<file path="src/rtl/proc_pkg.sv">
// proc_pkg: shared processor constants and the instruction word type.
//   INSTR_W (default instruction width), PREFETCH_DEPTH (default queue depth), instr_t.
package proc_pkg;
    localparam int INSTR_W = 10;
    localparam int PREFETCH_DEPTH = 4;
    typedef logic [INSTR_W-1:0] instr_t;
endpackage

</file>
<file path="src/rtl/instr_prefetch_queue_if.sv">
// instr_prefetch_queue_if: fetch/decode handshake bundle for the prefetch queue.
//   master drives flush, wr_en, wr_data, ld_ir; slave returns ir_out, ir_valid, empty, full, count, ovf_err.
interface instr_prefetch_queue_if
    import proc_pkg::*;
#(
    parameter int IW = INSTR_W,
    parameter int DEPTH = PREFETCH_DEPTH,
    localparam int CW = $clog2(DEPTH + 1)
);
    logic          flush;
    logic          wr_en;
    logic [IW-1:0] wr_data;
    logic          ld_ir;
    logic [IW-1:0] ir_out;
    logic          ir_valid;
    logic          empty;
    logic          full;
    logic [CW-1:0] count;
    logic          ovf_err;
    modport master (
        output flush, wr_en, wr_data, ld_ir,
        input  ir_out, ir_valid, empty, full, count, ovf_err
    );
    modport slave (
        input  flush, wr_en, wr_data, ld_ir,
        output ir_out, ir_valid, empty, full, count, ovf_err
    );
endinterface

</file>
<file path="src/rtl/instr_queue_mem.sv">
// instr_queue_mem: DEPTH x IW register array, negedge write port, combinational read port.
//   clk, we/waddr/wdata (write), raddr -> rdata (read).
module instr_queue_mem #(
    parameter int IW = 10,
    parameter int DEPTH = 4,
    localparam int AW = $clog2(DEPTH)
) (
    input  logic          clk,
    input  logic          we,
    input  logic [AW-1:0] waddr,
    input  logic [IW-1:0] wdata,
    input  logic [AW-1:0] raddr,
    output logic [IW-1:0] rdata
);
    logic [IW-1:0] mem [DEPTH];
    always_ff @(negedge clk)
        if (we) mem[waddr] <= wdata;
    assign rdata = mem[raddr];
endmodule

</file>
<file path="src/rtl/instr_prefetch_queue.sv">
// instr_prefetch_queue: DEPTH-entry circular FIFO between fetch and decode feeding a registered IR.
//   clk (all updates on negedge), rst_n (sync active-low), bus (instr_prefetch_queue_if.slave).
//   Define INSTR_PREFETCH_BYPASS_EN to forward wr_data straight into the IR when the queue is empty.
module instr_prefetch_queue
    import proc_pkg::*;
#(
    parameter int IW = INSTR_W,
    parameter int DEPTH = PREFETCH_DEPTH
) (
    input logic clk,
    input logic rst_n,
    instr_prefetch_queue_if.slave bus
);
    localparam int CW = $clog2(DEPTH + 1);
    localparam int AW = $clog2(DEPTH);
    logic [AW-1:0] wr_ptr, rd_ptr;
    logic [IW-1:0] rdata;
    logic pop, byp, acc;
    always_comb begin
        pop = bus.ld_ir && !bus.empty;
`ifdef INSTR_PREFETCH_BYPASS_EN
        byp = bus.ld_ir && bus.empty && bus.wr_en;
`else
        byp = 1'b0;
`endif
        // a full queue still accepts when the same edge frees the head slot
        acc = bus.wr_en && (!bus.full || pop) && !byp;
    end
    assign bus.empty = bus.count == '0;
    assign bus.full  = bus.count == CW'(DEPTH);
    instr_queue_mem #(.IW(IW), .DEPTH(DEPTH)) u_mem (
        .clk   (clk),
        .we    (rst_n && !bus.flush && acc),
        .waddr (wr_ptr),
        .wdata (bus.wr_data),
        .raddr (rd_ptr),
        .rdata (rdata)
    );
    always_ff @(negedge clk) begin
        if (!rst_n) begin
            wr_ptr       <= '0;
            rd_ptr       <= '0;
            bus.count    <= '0;
            bus.ir_out   <= '0;
            bus.ir_valid <= 1'b0;
            bus.ovf_err  <= 1'b0;
        end else if (bus.flush) begin
            wr_ptr       <= '0;
            rd_ptr       <= '0;
            bus.count    <= '0;
            bus.ir_valid <= 1'b0;
        end else begin
            if (acc) wr_ptr <= wr_ptr + 1'b1;
            if (pop) rd_ptr <= rd_ptr + 1'b1;
            bus.count <= bus.count + CW'(acc) - CW'(pop);
            if (bus.wr_en && bus.full && !pop) bus.ovf_err <= 1'b1;
            if (bus.ld_ir) begin
                bus.ir_out   <= pop ? rdata : (byp ? bus.wr_data : bus.ir_out);
                bus.ir_valid <= pop || byp;
            end
        end
    end
endmodule

</file>
<file path="src/flat_wrapper.sv">
// flat-port wrapper written by rule: the top's interface ports become plain ports
module instr_prefetch_queue_flat import proc_pkg::*;
#(
    parameter int IW = INSTR_W,
    parameter int DEPTH = PREFETCH_DEPTH
)
  (clk, rst_n, bus_flush, bus_wr_en, bus_wr_data, bus_ld_ir, bus_ir_out, bus_ir_valid, bus_empty, bus_full, bus_count, bus_ovf_err);
  instr_prefetch_queue_if #(.IW(IW), .DEPTH(DEPTH)) bus_i ();
  input logic clk;
  input logic rst_n;
  input wire logic [$bits(bus_i.flush)-1:0] bus_flush;
  input wire logic [$bits(bus_i.wr_en)-1:0] bus_wr_en;
  input wire logic [$bits(bus_i.wr_data)-1:0] bus_wr_data;
  input wire logic [$bits(bus_i.ld_ir)-1:0] bus_ld_ir;
  output wire logic [$bits(bus_i.ir_out)-1:0] bus_ir_out;
  output wire logic [$bits(bus_i.ir_valid)-1:0] bus_ir_valid;
  output wire logic [$bits(bus_i.empty)-1:0] bus_empty;
  output wire logic [$bits(bus_i.full)-1:0] bus_full;
  output wire logic [$bits(bus_i.count)-1:0] bus_count;
  output wire logic [$bits(bus_i.ovf_err)-1:0] bus_ovf_err;
  assign bus_i.flush = bus_flush;
  assign bus_i.wr_en = bus_wr_en;
  assign bus_i.wr_data = bus_wr_data;
  assign bus_i.ld_ir = bus_ld_ir;
  assign bus_ir_out = bus_i.ir_out;
  assign bus_ir_valid = bus_i.ir_valid;
  assign bus_empty = bus_i.empty;
  assign bus_full = bus_i.full;
  assign bus_count = bus_i.count;
  assign bus_ovf_err = bus_i.ovf_err;
  instr_prefetch_queue #(.IW(IW), .DEPTH(DEPTH)) u_core (.clk(clk), .rst_n(rst_n), .bus(bus_i));
endmodule
</file>
<file path="config.mk">
export PLATFORM = asap7
export DESIGN_NAME = instr_prefetch_queue_flat
export DESIGN_NICKNAME = d
export VERILOG_FILES = /design/src/rtl/proc_pkg.sv /design/src/rtl/instr_prefetch_queue_if.sv /design/src/rtl/instr_queue_mem.sv /design/src/rtl/instr_prefetch_queue.sv /design/src/flat_wrapper.sv
export SDC_FILE = /design/constraint.sdc
export NUM_CORES = 1
export LEC_CHECK = 0
export BUFFER_PORTS_ARGS = -buffer_cell BUFx2_ASAP7_75t_R
export CORE_ASPECT_RATIO = 1.4
export CORE_MARGIN = 0.75
export CORE_UTILIZATION = 63
export CORNER = WC
export CTS_CLUSTER_SIZE = 28
export DETAILED_ROUTE_END_ITERATION = 8
export GPL_TIMING_DRIVEN = 0
export PLACE_DENSITY = 0.95
export SETUP_SLACK_MARGIN = 50.0
export SYNTH_ARGS = -nofsm -noshare
export SYNTH_HDL_FRONTEND = slang
export SYNTH_SLANG_ARGS = --single-unit
</file>
<file path="constraint.sdc">
# times in ps, capacitances in fF
create_clock -name clk -period 1087 [get_ports clk]
set_input_delay 54.35 -clock clk [delete_from_list [all_inputs] [get_ports clk]]
set_output_delay 54.35 -clock clk [all_outputs]
set_load 2 [all_outputs]
</file>
==> results of run 1 <==
## worst paths after layout
path | start | end | slack (ps) | cells past startpoint
max reg2reg | u_core.bus.count[1]$_SDFF_NP0_ | u_core.bus.ir_out[4]$_SDFFE_NN0P_ | 694 | 7
min | u_core.u_mem.mem[3][0]$_DFFE_NP_ | u_core.u_mem.mem[3][0]$_DFFE_NP_ | 105 | 2
min reg2reg | u_core.u_mem.mem[3][0]$_DFFE_NP_ | u_core.u_mem.mem[3][0]$_DFFE_NP_ | 105 | 2
max | u_core.bus.count[0]$_SDFF_NP0_ | bus_full | 150 | 4
## worst min-delay path: stages (launching register included)
cell      delay, ps
DFFLQNx1         87
INVx1            18
AO21x1           27
## power breakdown
group	switching (mW)	leakage, nW	internal [mW]
Clock	0.0188	23.0	0.0154
Combinational	0.00824	452	0.00954
Sequential	0.00258	159	0.0578
## registers in the layout (all words and copies together), names as in the netlist
signal	count
u_core.u_mem.mem	40
u_core.bus.ir_out	10
u_core.bus.count	3
u_core.rd_ptr	2
u_core.wr_ptr	2
u_core.bus.ir_valid	1
u_core.bus.ovf_err	1
## cells in the mapped netlist
cell / count
INVx1: 62
DFFLQNx1: 59
AO21x1: 36
AND3x1: 35
NAND2x1: 35
OR3x1: 25
OA211x2: 24
OA21x2: 18
BUFx2: 15
AND3x2: 10
AND2x2: 8
BUFx6f: 7
AND4x1: 3
NOR2x1: 3
NAND2x2: 2
XNOR2x2: 2
AOI21x1: 1
BUFx3: 1
BUFx4f: 1
OAI21x1: 1
OR2x2: 1
OR4x1: 1
## kinds of logic (layout without fill, tap and decap cells)
group,count (synthesis),count (layout),synth area share
AND/OR/NAND/NOR,123,123,0.266
buffers and inverters,86,132,0.121
AO/OA/AOI/OAI,80,80,0.193
XOR/XNOR,2,2,0.00770
flip-flops,59,59,0.413
## metrics by stage
| stage | utilization | total power, mW | hold slack [ps] | cells |
|---|---|---|---|---|
| global placement | 0.708 | 0.0800 | 107 | 450 |
| CTS | 0.731 | 0.113 | 105 | 466 |
| global route | 0.731 | 0.116 | 108 | 466 |
| floorplan | - | 0.0771 | 104 | 350 |
| detailed placement | 0.708 | 0.0804 | 107 | 450 |
| finish | 0.731 | 0.113 | 105 | 466 |
## per-layer routing
layer / up-vias / GRT usage / wire, um
M3: 209 / 0.256 / 439
M2: 1647 / 0.228 / 267
M6: 0 / 0 / 0
M5: 0 / 0.0387 / 20
M1: 1231 / - / -
M7: - / 0 / 0
M4: 30 / 0.0333 / 88
## final cells by class
cell class / count / area (um2) / share of cell area
buffer: 24 / 2.32 / 0.0490
clock buffer: 13 / 1.25 / 0.0265
clock inverter: 3 / 0.219 / 0.00462
inverter: 62 / 2.71 / 0.0573
multi-input combinational: 205 / 19.4 / 0.410
sequential: 59 / 17.2 / 0.363
tap: 70 / 2.04 / 0.0431
timing repair buffer: 30 / 2.19 / 0.0462
==> results by group, run 1 <==
Worst setup path
  – Top delay family on crit path: flip-flops
  – Crit path capture type: output port
  – Worst path arrival time: 882 ps
  – CP max FO: 8
  – CP startpoint kind: flip-flop
  – Worst path buffer plus inverter count: 2
  – CP max stage delay: 95 ps
  – Critical path type: flip-flop to output port
  – Slowest cell on crit path: DFFLQNx1
  – Crit-path most repeated cell: AND2x2
  – Critical-path cell list: BUFx4f, AND2x2, AND2x2, BUFx2
  – CP required: 1033 ps

Clock network
  – H-tree levels: 3
  – Clk root buf: BUFx2
  – Post-CTS Setup Bufs: 0
  – Post-CTS Hold Fix Bufs: 0
  – CTS Sinks: 59
  – Worst-path clk slew: 38 ps
  – Clk Latency, worst-skew pair: 94 ps
  – Resized cells post-CTS: 0
  – CTS tree: done
  – CTS buffer count: 9
  – CTS max path bufs: 2

Die
  – Die footprint: 93.1 um2
  – # rows: 35
  – Die span in y: 11.1 um
  – Die width: 8.37 um
  – Starting Density: 0.643
  – I/O pin total: 32
  – Core Box Area: 64.8 um2

Logic synthesis
  – Synth Area per Inst: 0.119 um2
  – Count of cell types in the netlist: 22
  – Yosys Warn Count: 1
  – Leading area contributor after synthesis: DFFLQNx1
  – Area contributors post-synth: DFFLQNx1, AO21x1, AND3x1
  – Yosys top cell area share: 0.413
  – Mapped Nets: 365
  – Sequential share of the synthesized area: 0.413
  – Mapped Area: 41.7 um2
  – Post-Synthesis Cells: 350
  – Number of synthesized register bits: 59

Route
  – Via density: 6.69
  – Vias post-DR: 3117
  – Routed len/inst: 1.75 um
  – Pre-Repair DR Iteration Count: 4
  – Drt total wl: 816 um
  – Drc violations: 0
  – DRT iter0 DRCs: 43
  – Post-route ant nets: 0

Timing
  – RSZ-0062 raised after global routing: no
  – Hold Violations, Final: 0
  – Final WS setup: 150 ps
  – Worst Skew: 8.00 ps
  – Max Transition Viols Final: 0
  – Final setup violation count: 0
  – Worst-Margin Slew: 127 ps
  – Max_slew headroom: 0.604
  – Sum Neg Setup Slack: 0 ps

Power
  – Lkg Pwr: 634 nW
  – Pwr Density: 2380 mW/mm2
  – Peak supply drop: 0.000660 V

Place
  – Pre-CTS setup slack: 200 ps
  – RD Place Congestion: 0.538
  – Area after DPL: 45.9 um2
  – DP HPWL: 558 um
  – # port buffers: 30

Global route
  – Vias in the first global route: 2878
  – First-pass GRT wire length: 1310 um
  – Pin count of the biggest net entering global routing: 11
  – Gr usage total: 0.115
  – Grt ovf: 0

Final layout
  – Synth-to-Final Area Change: 13.7%
  – Most frequent cells in the layout: INVx1, DFFLQNx1, BUFx2, AO21x1
  – Post-route cell area: 47.4 um2
  – Most common library cell in the layout ignoring fill and taps: INVx1
  – Final nets: 406
  – Share of layout cells above drive strength 1: 0.341
  – Fill count: 328
  – N_diodes: 0

Worst hold path
  – Hold/Removal Path Class: flip-flop to flip-flop

Run
  – Number of max-cap violations: 0

Status
  – Outcome: complete, no violations
Power figures use the tool's default switching activity.
==> run 2, diff against run 1 <==
Settings changed: ABC_AREA set to 0, CORE_UTILIZATION 63 to 64, GPL_TIMING_DRIVEN 0 to unset, SYNTH_HIERARCHICAL set to 1, SYNTH_MINIMUM_KEEP_SIZE set to 0.
==> results by group, run 2 <==
Status
  – Outcome: complete, no violations

Route
  – Via density: 6.50
  – DRT iter0 DRCs: 59
  – Routed len/inst: 1.63 um
  – Vias post-DR: 2800
  – Drt total wl: 701 um
  – Drc violations: 0
  – Pre-Repair DR Iteration Count: 2
  – Post-route ant nets: 0

Clock network
  – Clk root buf: BUFx2
  – Resized cells post-CTS: 0
  – Post-CTS Setup Bufs: 0
  – Worst-path clk slew: 38 ps
  – CTS max path bufs: 2
  – Post-CTS Hold Fix Bufs: 0
  – CTS Sinks: 59
  – CTS tree: done
  – CTS buffer count: 9
  – H-tree levels: 3
  – Clk Latency, worst-skew pair: 92 ps

Logic synthesis
  – FFs w/ async S/R, synth: 0
  – Post-synthesis adder-cell area fraction: 0.00477
  – Top_reg_cell synth: DFFLQNx1
  – Post-Synthesis Cells: 343
  – Complex-gate fraction of the synthesized area: 0.216
  – XOR/XNOR Fraction of Synth Area: 0.0150
  – Mapped Nets: 359
  – Top-count cell post-synth: DFFLQNx1
  – Post-synth top cells: DFFLQNx1, INVx1, NAND2x1
  – Mapped Area: 42.8 um2
  – Synth Area per Inst: 0.125 um2
  – Yosys top cell area share: 0.402
  – Number of synthesized register bits: 59
  – Largest family of logic cells by synthesized area: simple AND/OR/NAND/NOR gates
  – Simple-gate share of the synthesized area: 0.216
  – Sequential share of the synthesized area: 0.402
  – Yosys Warn Count: 34
  – Count of cell types in the netlist: 27
  – Area contributors post-synth: DFFLQNx1, OA21x2, NAND2x1
  – Leading area contributor after synthesis: DFFLQNx1

Die
  – Die span in y: 11.2 um
  – Die footprint: 94.0 um2
  – Core Box Area: 64.8 um2
  – # rows: 35
  – I/O pin total: 32
  – Starting Density: 0.660
  – Die width: 8.41 um

Worst setup path
  – CP startpoint kind: flip-flop
  – CP max FO: 6
  – Worst path arrival time: 876 ps
  – Crit path capture type: output port
  – Reg2Reg Setup Slack: 576 ps
  – Critical path type: flip-flop to output port
  – CP required: 1033 ps

Final layout
  – N_diodes: 0
  – Layout Cells excl Fill: 431
  – Most frequent cells in the layout: DFFLQNx1, INVx1, BUFx2, NAND2x1, OA21x2
  – Fill count: 315
  – Top reg by flops: u_core/u_mem/mem
  – Sequential cell area: 17.2 um2
  – Multi-input logic area: 19.4 um2
  – Final Util: 0.694
  – Share of layout cells above drive strength 1: 0.388
  – Final nets: 372
  – Most common library cell in the layout ignoring fill and taps: DFFLQNx1
  – Synth-to-Final Area Change: 5.11%
  – Max reg flops: 40
  – Largest registers: u_core/u_mem/mem x40, u_core/bus.ir_out x10, u_core/bus.count x3

Global route
  – Grt ovf: 0
  – First-pass GRT wire length: 1150 um
  – Gr usage total: 0.0983
  – Vias in the first global route: 2712
  – Pin count of the biggest net entering global routing: 41

Place
  – # port buffers: 31
  – DP HPWL: 497 um
  – Pre-CTS setup slack: 122 ps
  – Post-Place Cells: 415
  – RD Place Congestion: 0.522

Timing
  – Worst Skew: 8.73 ps
  – RSZ-0062 raised after global routing: no
  – Worst-Margin Slew: 259 ps
  – Sum Neg Setup Slack: 0 ps
  – Max Transition Viols Final: 0
  – Worst Hold Margin: 108 ps
  – Final setup violation count: 0
  – Max_slew headroom: 0.191
  – Hold Violations, Final: 0
  – Final WS setup: 156 ps

Worst hold path
  – Hold/Removal Path Class: flip-flop to flip-flop

Run
  – Number of max-cap violations: 0

Power
  – Lkg Pwr: 560 nW
  – Peak supply drop: 0.000547 V
  – Pwr Density: 2550 mW/mm2
==> run 2: cell types whose count changed after synthesis, moves of 4 or more <==
cell,before,now
INVx1,62,56
AO21x1,36,13
AND3x2,10,0
OR3x1,25,16
OA21x2,18,31
AND3x1,35,8
AND4x1,3,10
NOR2x1,3,11
AO21x2,0,20
BUFx6f,7,14
BUFx2,15,11
OR4x1,1,12
BUFx3,1,7
==> run 2: final timing paths <==
path,startpoint,to,cells after the start
setup / recovery,u_core/bus.count[2]$_SDFF_NP0_,bus_full,3
hold / removal,u_core/u_mem/mem[1][1]$_DFFE_NP_,u_core/u_mem/mem[1][1]$_DFFE_NP_,2
setup reg to reg,u_core/bus.count[1]$_SDFF_NP0_,u_core/u_mem/mem[2][2]$_DFFE_NP_,6
hold reg to reg,u_core/u_mem/mem[1][1]$_DFFE_NP_,u_core/u_mem/mem[1][1]$_DFFE_NP_,2
==> run 2: layout make-up <==
| type | count | share of cell area |
|---|---|---|
| multi-input combinational | 194 | 0.430 |
| tap | 70 | 0.0454 |
| sequential | 59 | 0.382 |
| inverter | 57 | 0.0561 |
| clock inverter | 1 | 0.00162 |
| clock buffer | 15 | 0.0272 |
| timing repair buffer | 35 | 0.0567 |
==> run 2: logic make-up after synthesis <==
kind of cell | Yosys count
compound gates | 89
xor+xnor | 4
fa+ha+maj | 1
buf+inv | 90
flops | 59
simple gates | 100
==> run 2: critical path, stage by stage, from the launching register on <==
cell and delay (ps):
DFFLQNx1 125, INVx1 39, AND3x1 43, BUFx2 33
==> run 2: stage by stage <==
stage,power (mW),area [um2]
final,0.115,45.0
after CTS,0.115,45.0
after global routing,0.118,45.0
after floorplan,0.0841,42.8
after global placement,0.0858,43.7
after detailed placement,0.0862,43.7
==> run 2: report_power, final <==
group / total, mW / switching [mW] / internal [mW]
sequential: 0.0620 / 0.00250 / 0.0593
combinational: 0.0224 / 0.00946 / 0.0126
clock: 0.0302 / 0.0175 / 0.0127
total: 0.115 / 0.0295 / 0.0846
==> run 2: metal layers <==
metal,up-vias,track usage,wire length [um]
M1,1151,-,-
M2,1465,0.199,235
M3,159,0.211,380
M4,25,0.0335,67
M5,0,0.0329,17
M6,0,0,0
M7,-,0,0
==> run 3, diff against run 2 <==
Settings changed: CORE_UTILIZATION 64 to 53, PLACE_DENSITY 0.95 to 0.88.
Clock period 1087 ps to 745 ps, I/O delays scaled along.
==> results by group, run 3 (synthesis gave the netlist of run 2 again) <==
Route
  – Drt total wl: 692 um
  – Detail Route M3 WL: 343 um
  – Post-route ant nets: 0
  – Routed len/inst: 1.51 um
  – Via density: 6.37
  – WL M4: 53 um
  – DRT iter0 DRCs: 22
  – Drc violations: 0
  – WL M2: 268 um
  – Pre-Repair DR Iteration Count: 3
  – Vias post-DR: 2919

Worst setup path
  – Critical-path cell list: INVx1, AND3x1, BUFx3
  – CP required: 708 ps
  – Worst setup endpoint: bus_full
  – Crit path launch: u_core/bus.count[2]$_SDFF_NP0_
  – CP startpoint kind: flip-flop
  – Worst path buffer plus inverter count: 2
  – Worst path arrival time: 683 ps
  – CP max FO: 4
  – CP max stage delay: 113 ps
  – Top delay family on crit path: flip-flops
  – Crit Reg-Reg Endpoint: u_core/bus.ir_out[3]$_SDFFE_NN0P_
  – Critical path type: flip-flop to output port
  – Critical path depth in cells: 3
  – R2R depth: 6
  – Slowest cell on crit path: DFFLQNx1
  – Reg2Reg Setup Slack: 250 ps
  – Reg2Reg Launch Point: u_core/rd_ptr[1]$_SDFFE_NP0P_
  – Crit path capture type: output port

Clock network
  – Worst-path clk slew: 35 ps
  – Clk root buf: BUFx2
  – Clk Latency, worst-skew pair: 92 ps
  – H-tree levels: 3
  – CTS tree: done
  – CTS Sinks: 59
  – CTS buffer count: 9
  – Post-CTS Hold Fix Bufs: 0
  – CTS max path bufs: 2

Global route
  – Gr usage total: 0.0822
  – First-pass GRT wire length: 1150 um
  – Grt ovf: 0
  – Vias in the first global route: 2661
  – Pin count of the biggest net entering global routing: 27

Timing
  – Worst-Margin Slew: 232 ps
  – Worst Skew: 7.77 ps
  – Max Transition Viols Final: 0
  – Hold Violations, Final: 0
  – Sum Neg Setup Slack: 0 ps
  – Final setup violation count: 0
  – Max_slew headroom: 0.276
  – Final WS setup: 24.8 ps
  – RSZ-0062 raised after global routing: yes

Place
  – DP HPWL: 499 um
  – RD Place Congestion: 0.550
  – Area after DPL: 44.7 um2
  – Pre-CTS setup slack: 2.80 ps
  – # port buffers: 31

Power
  – Switching portion of total power: 0.247
  – Peak supply drop: 0.00124 V
  – Clock power share: 0.288
  – Net Switching: 43.1 uW
  – Internal power: 131 uW
  – Lkg Pwr: 609 nW
  – Share of power burned in registers: 0.516
  – Tot Pwr: 175 uW
  – Portion of total power attributed to combinational logic: 0.197
  – Pwr Density: 3710 mW/mm2

Final layout
  – Post-route cell area: 47.2 um2
  – Most frequent cells in the layout: BUFx2, DFFLQNx1, INVx1, NAND2x1, OA21x2
  – Max reg flops: 40
  – Most common library cell in the layout ignoring fill and taps: BUFx2
  – Final nets: 391
  – Share of layout cells above drive strength 1: 0.426
  – Synth-to-Final Area Change: 10.3%
  – Largest registers: u_core/u_mem/mem x40, u_core/bus.ir_out x10, u_core/bus.count x3
  – N_diodes: 0
  – Top reg by flops: u_core/u_mem/mem
  – Final Util: 0.593

Die
  – I/O pin total: 32
  – Starting Density: 0.538
  – Die width: 9.09 um
  – # rows: 39
  – Die footprint: 110 um2
  – Core Box Area: 79.6 um2
  – Die span in y: 12.1 um

Status
  – Outcome: complete, no violations

Worst hold path
  – Hold/Removal Path Class: flip-flop to flip-flop

Run
  – Number of max-cap violations: 0
-- run 3: worst min path at each step --
stage                                          start                                to  slack [ps]  cells past startpoint
detailed placement  u_core/u_mem/mem[1][4]$_DFFE_NP_  u_core/u_mem/mem[1][4]$_DFFE_NP_         109                      2
CTS                 u_core/u_mem/mem[1][4]$_DFFE_NP_  u_core/u_mem/mem[1][4]$_DFFE_NP_         107                      2
finish              u_core/u_mem/mem[1][8]$_DFFE_NP_  u_core/u_mem/mem[1][8]$_DFFE_NP_         108                      2
global placement    u_core/u_mem/mem[1][8]$_DFFE_NP_  u_core/u_mem/mem[1][8]$_DFFE_NP_         108                      2
global route        u_core/u_mem/mem[1][4]$_DFFE_NP_  u_core/u_mem/mem[1][4]$_DFFE_NP_         110                      2
floorplan           u_core/u_mem/mem[1][0]$_DFFE_NP_  u_core/u_mem/mem[1][0]$_DFFE_NP_         106                      2
-- run 3: stage by stage --
step	hold slack, ps	instances
after floorplan	106	343
after global placement	108	432
after detailed placement	109	432
after CTS	107	456
after global routing	110	458
final	108	458
-- run 3: worst register-to-register path, stage delays in order, from the launching register on --
cell and delay (ps):
DFFLQNx1 115, INVx2 93, BUFx2 101, NAND2x1 23
OA211x2 57, AO21x2 39, OA211x2 48
-- run 3: power groups by stage --
stage | sequential, mW | clock (mW) | combinational (mW)
after global routing | 0.0906 | 0.0533 | 0.0362
final | 0.0902 | 0.0503 | 0.0344
after detailed placement | 0.0933 | 0 | 0.0327
after CTS | 0.0902 | 0.0505 | 0.0337
after global placement | 0.0931 | 0 | 0.0324
after floorplan | 0.0928 | 0 | 0.0298
-- run 3: layer usage --
metal	global-route usage	vias to the layer above	part of all wire
M4	0.0267	33	0.077
M1	-	1189	-
M6	0	0	0
M7	0	-	0
M3	0.160	148	0.50
M2	0.180	1549	0.39
M5	0.0376	0	0.038
-- run 3: area by class of cell --
class                   instances  area (um2)
repair buffers                 54        4.17
fillers                       408        32.4
clock buffers                  16        1.52
multi-input cells             194        19.4
flip-flops and latches         59        17.2
well taps                      78        2.27
inverters                      57        2.58
-- run 3: what timing repair did --
item | 4_1_cts | 5_1_grt
setup buffers | 8 | 2
gates resized for setup | 3 | 6
endpoints found under the setup margin | 5 | 5
pin swaps | 0 | 0
gates cloned | 0 | 0
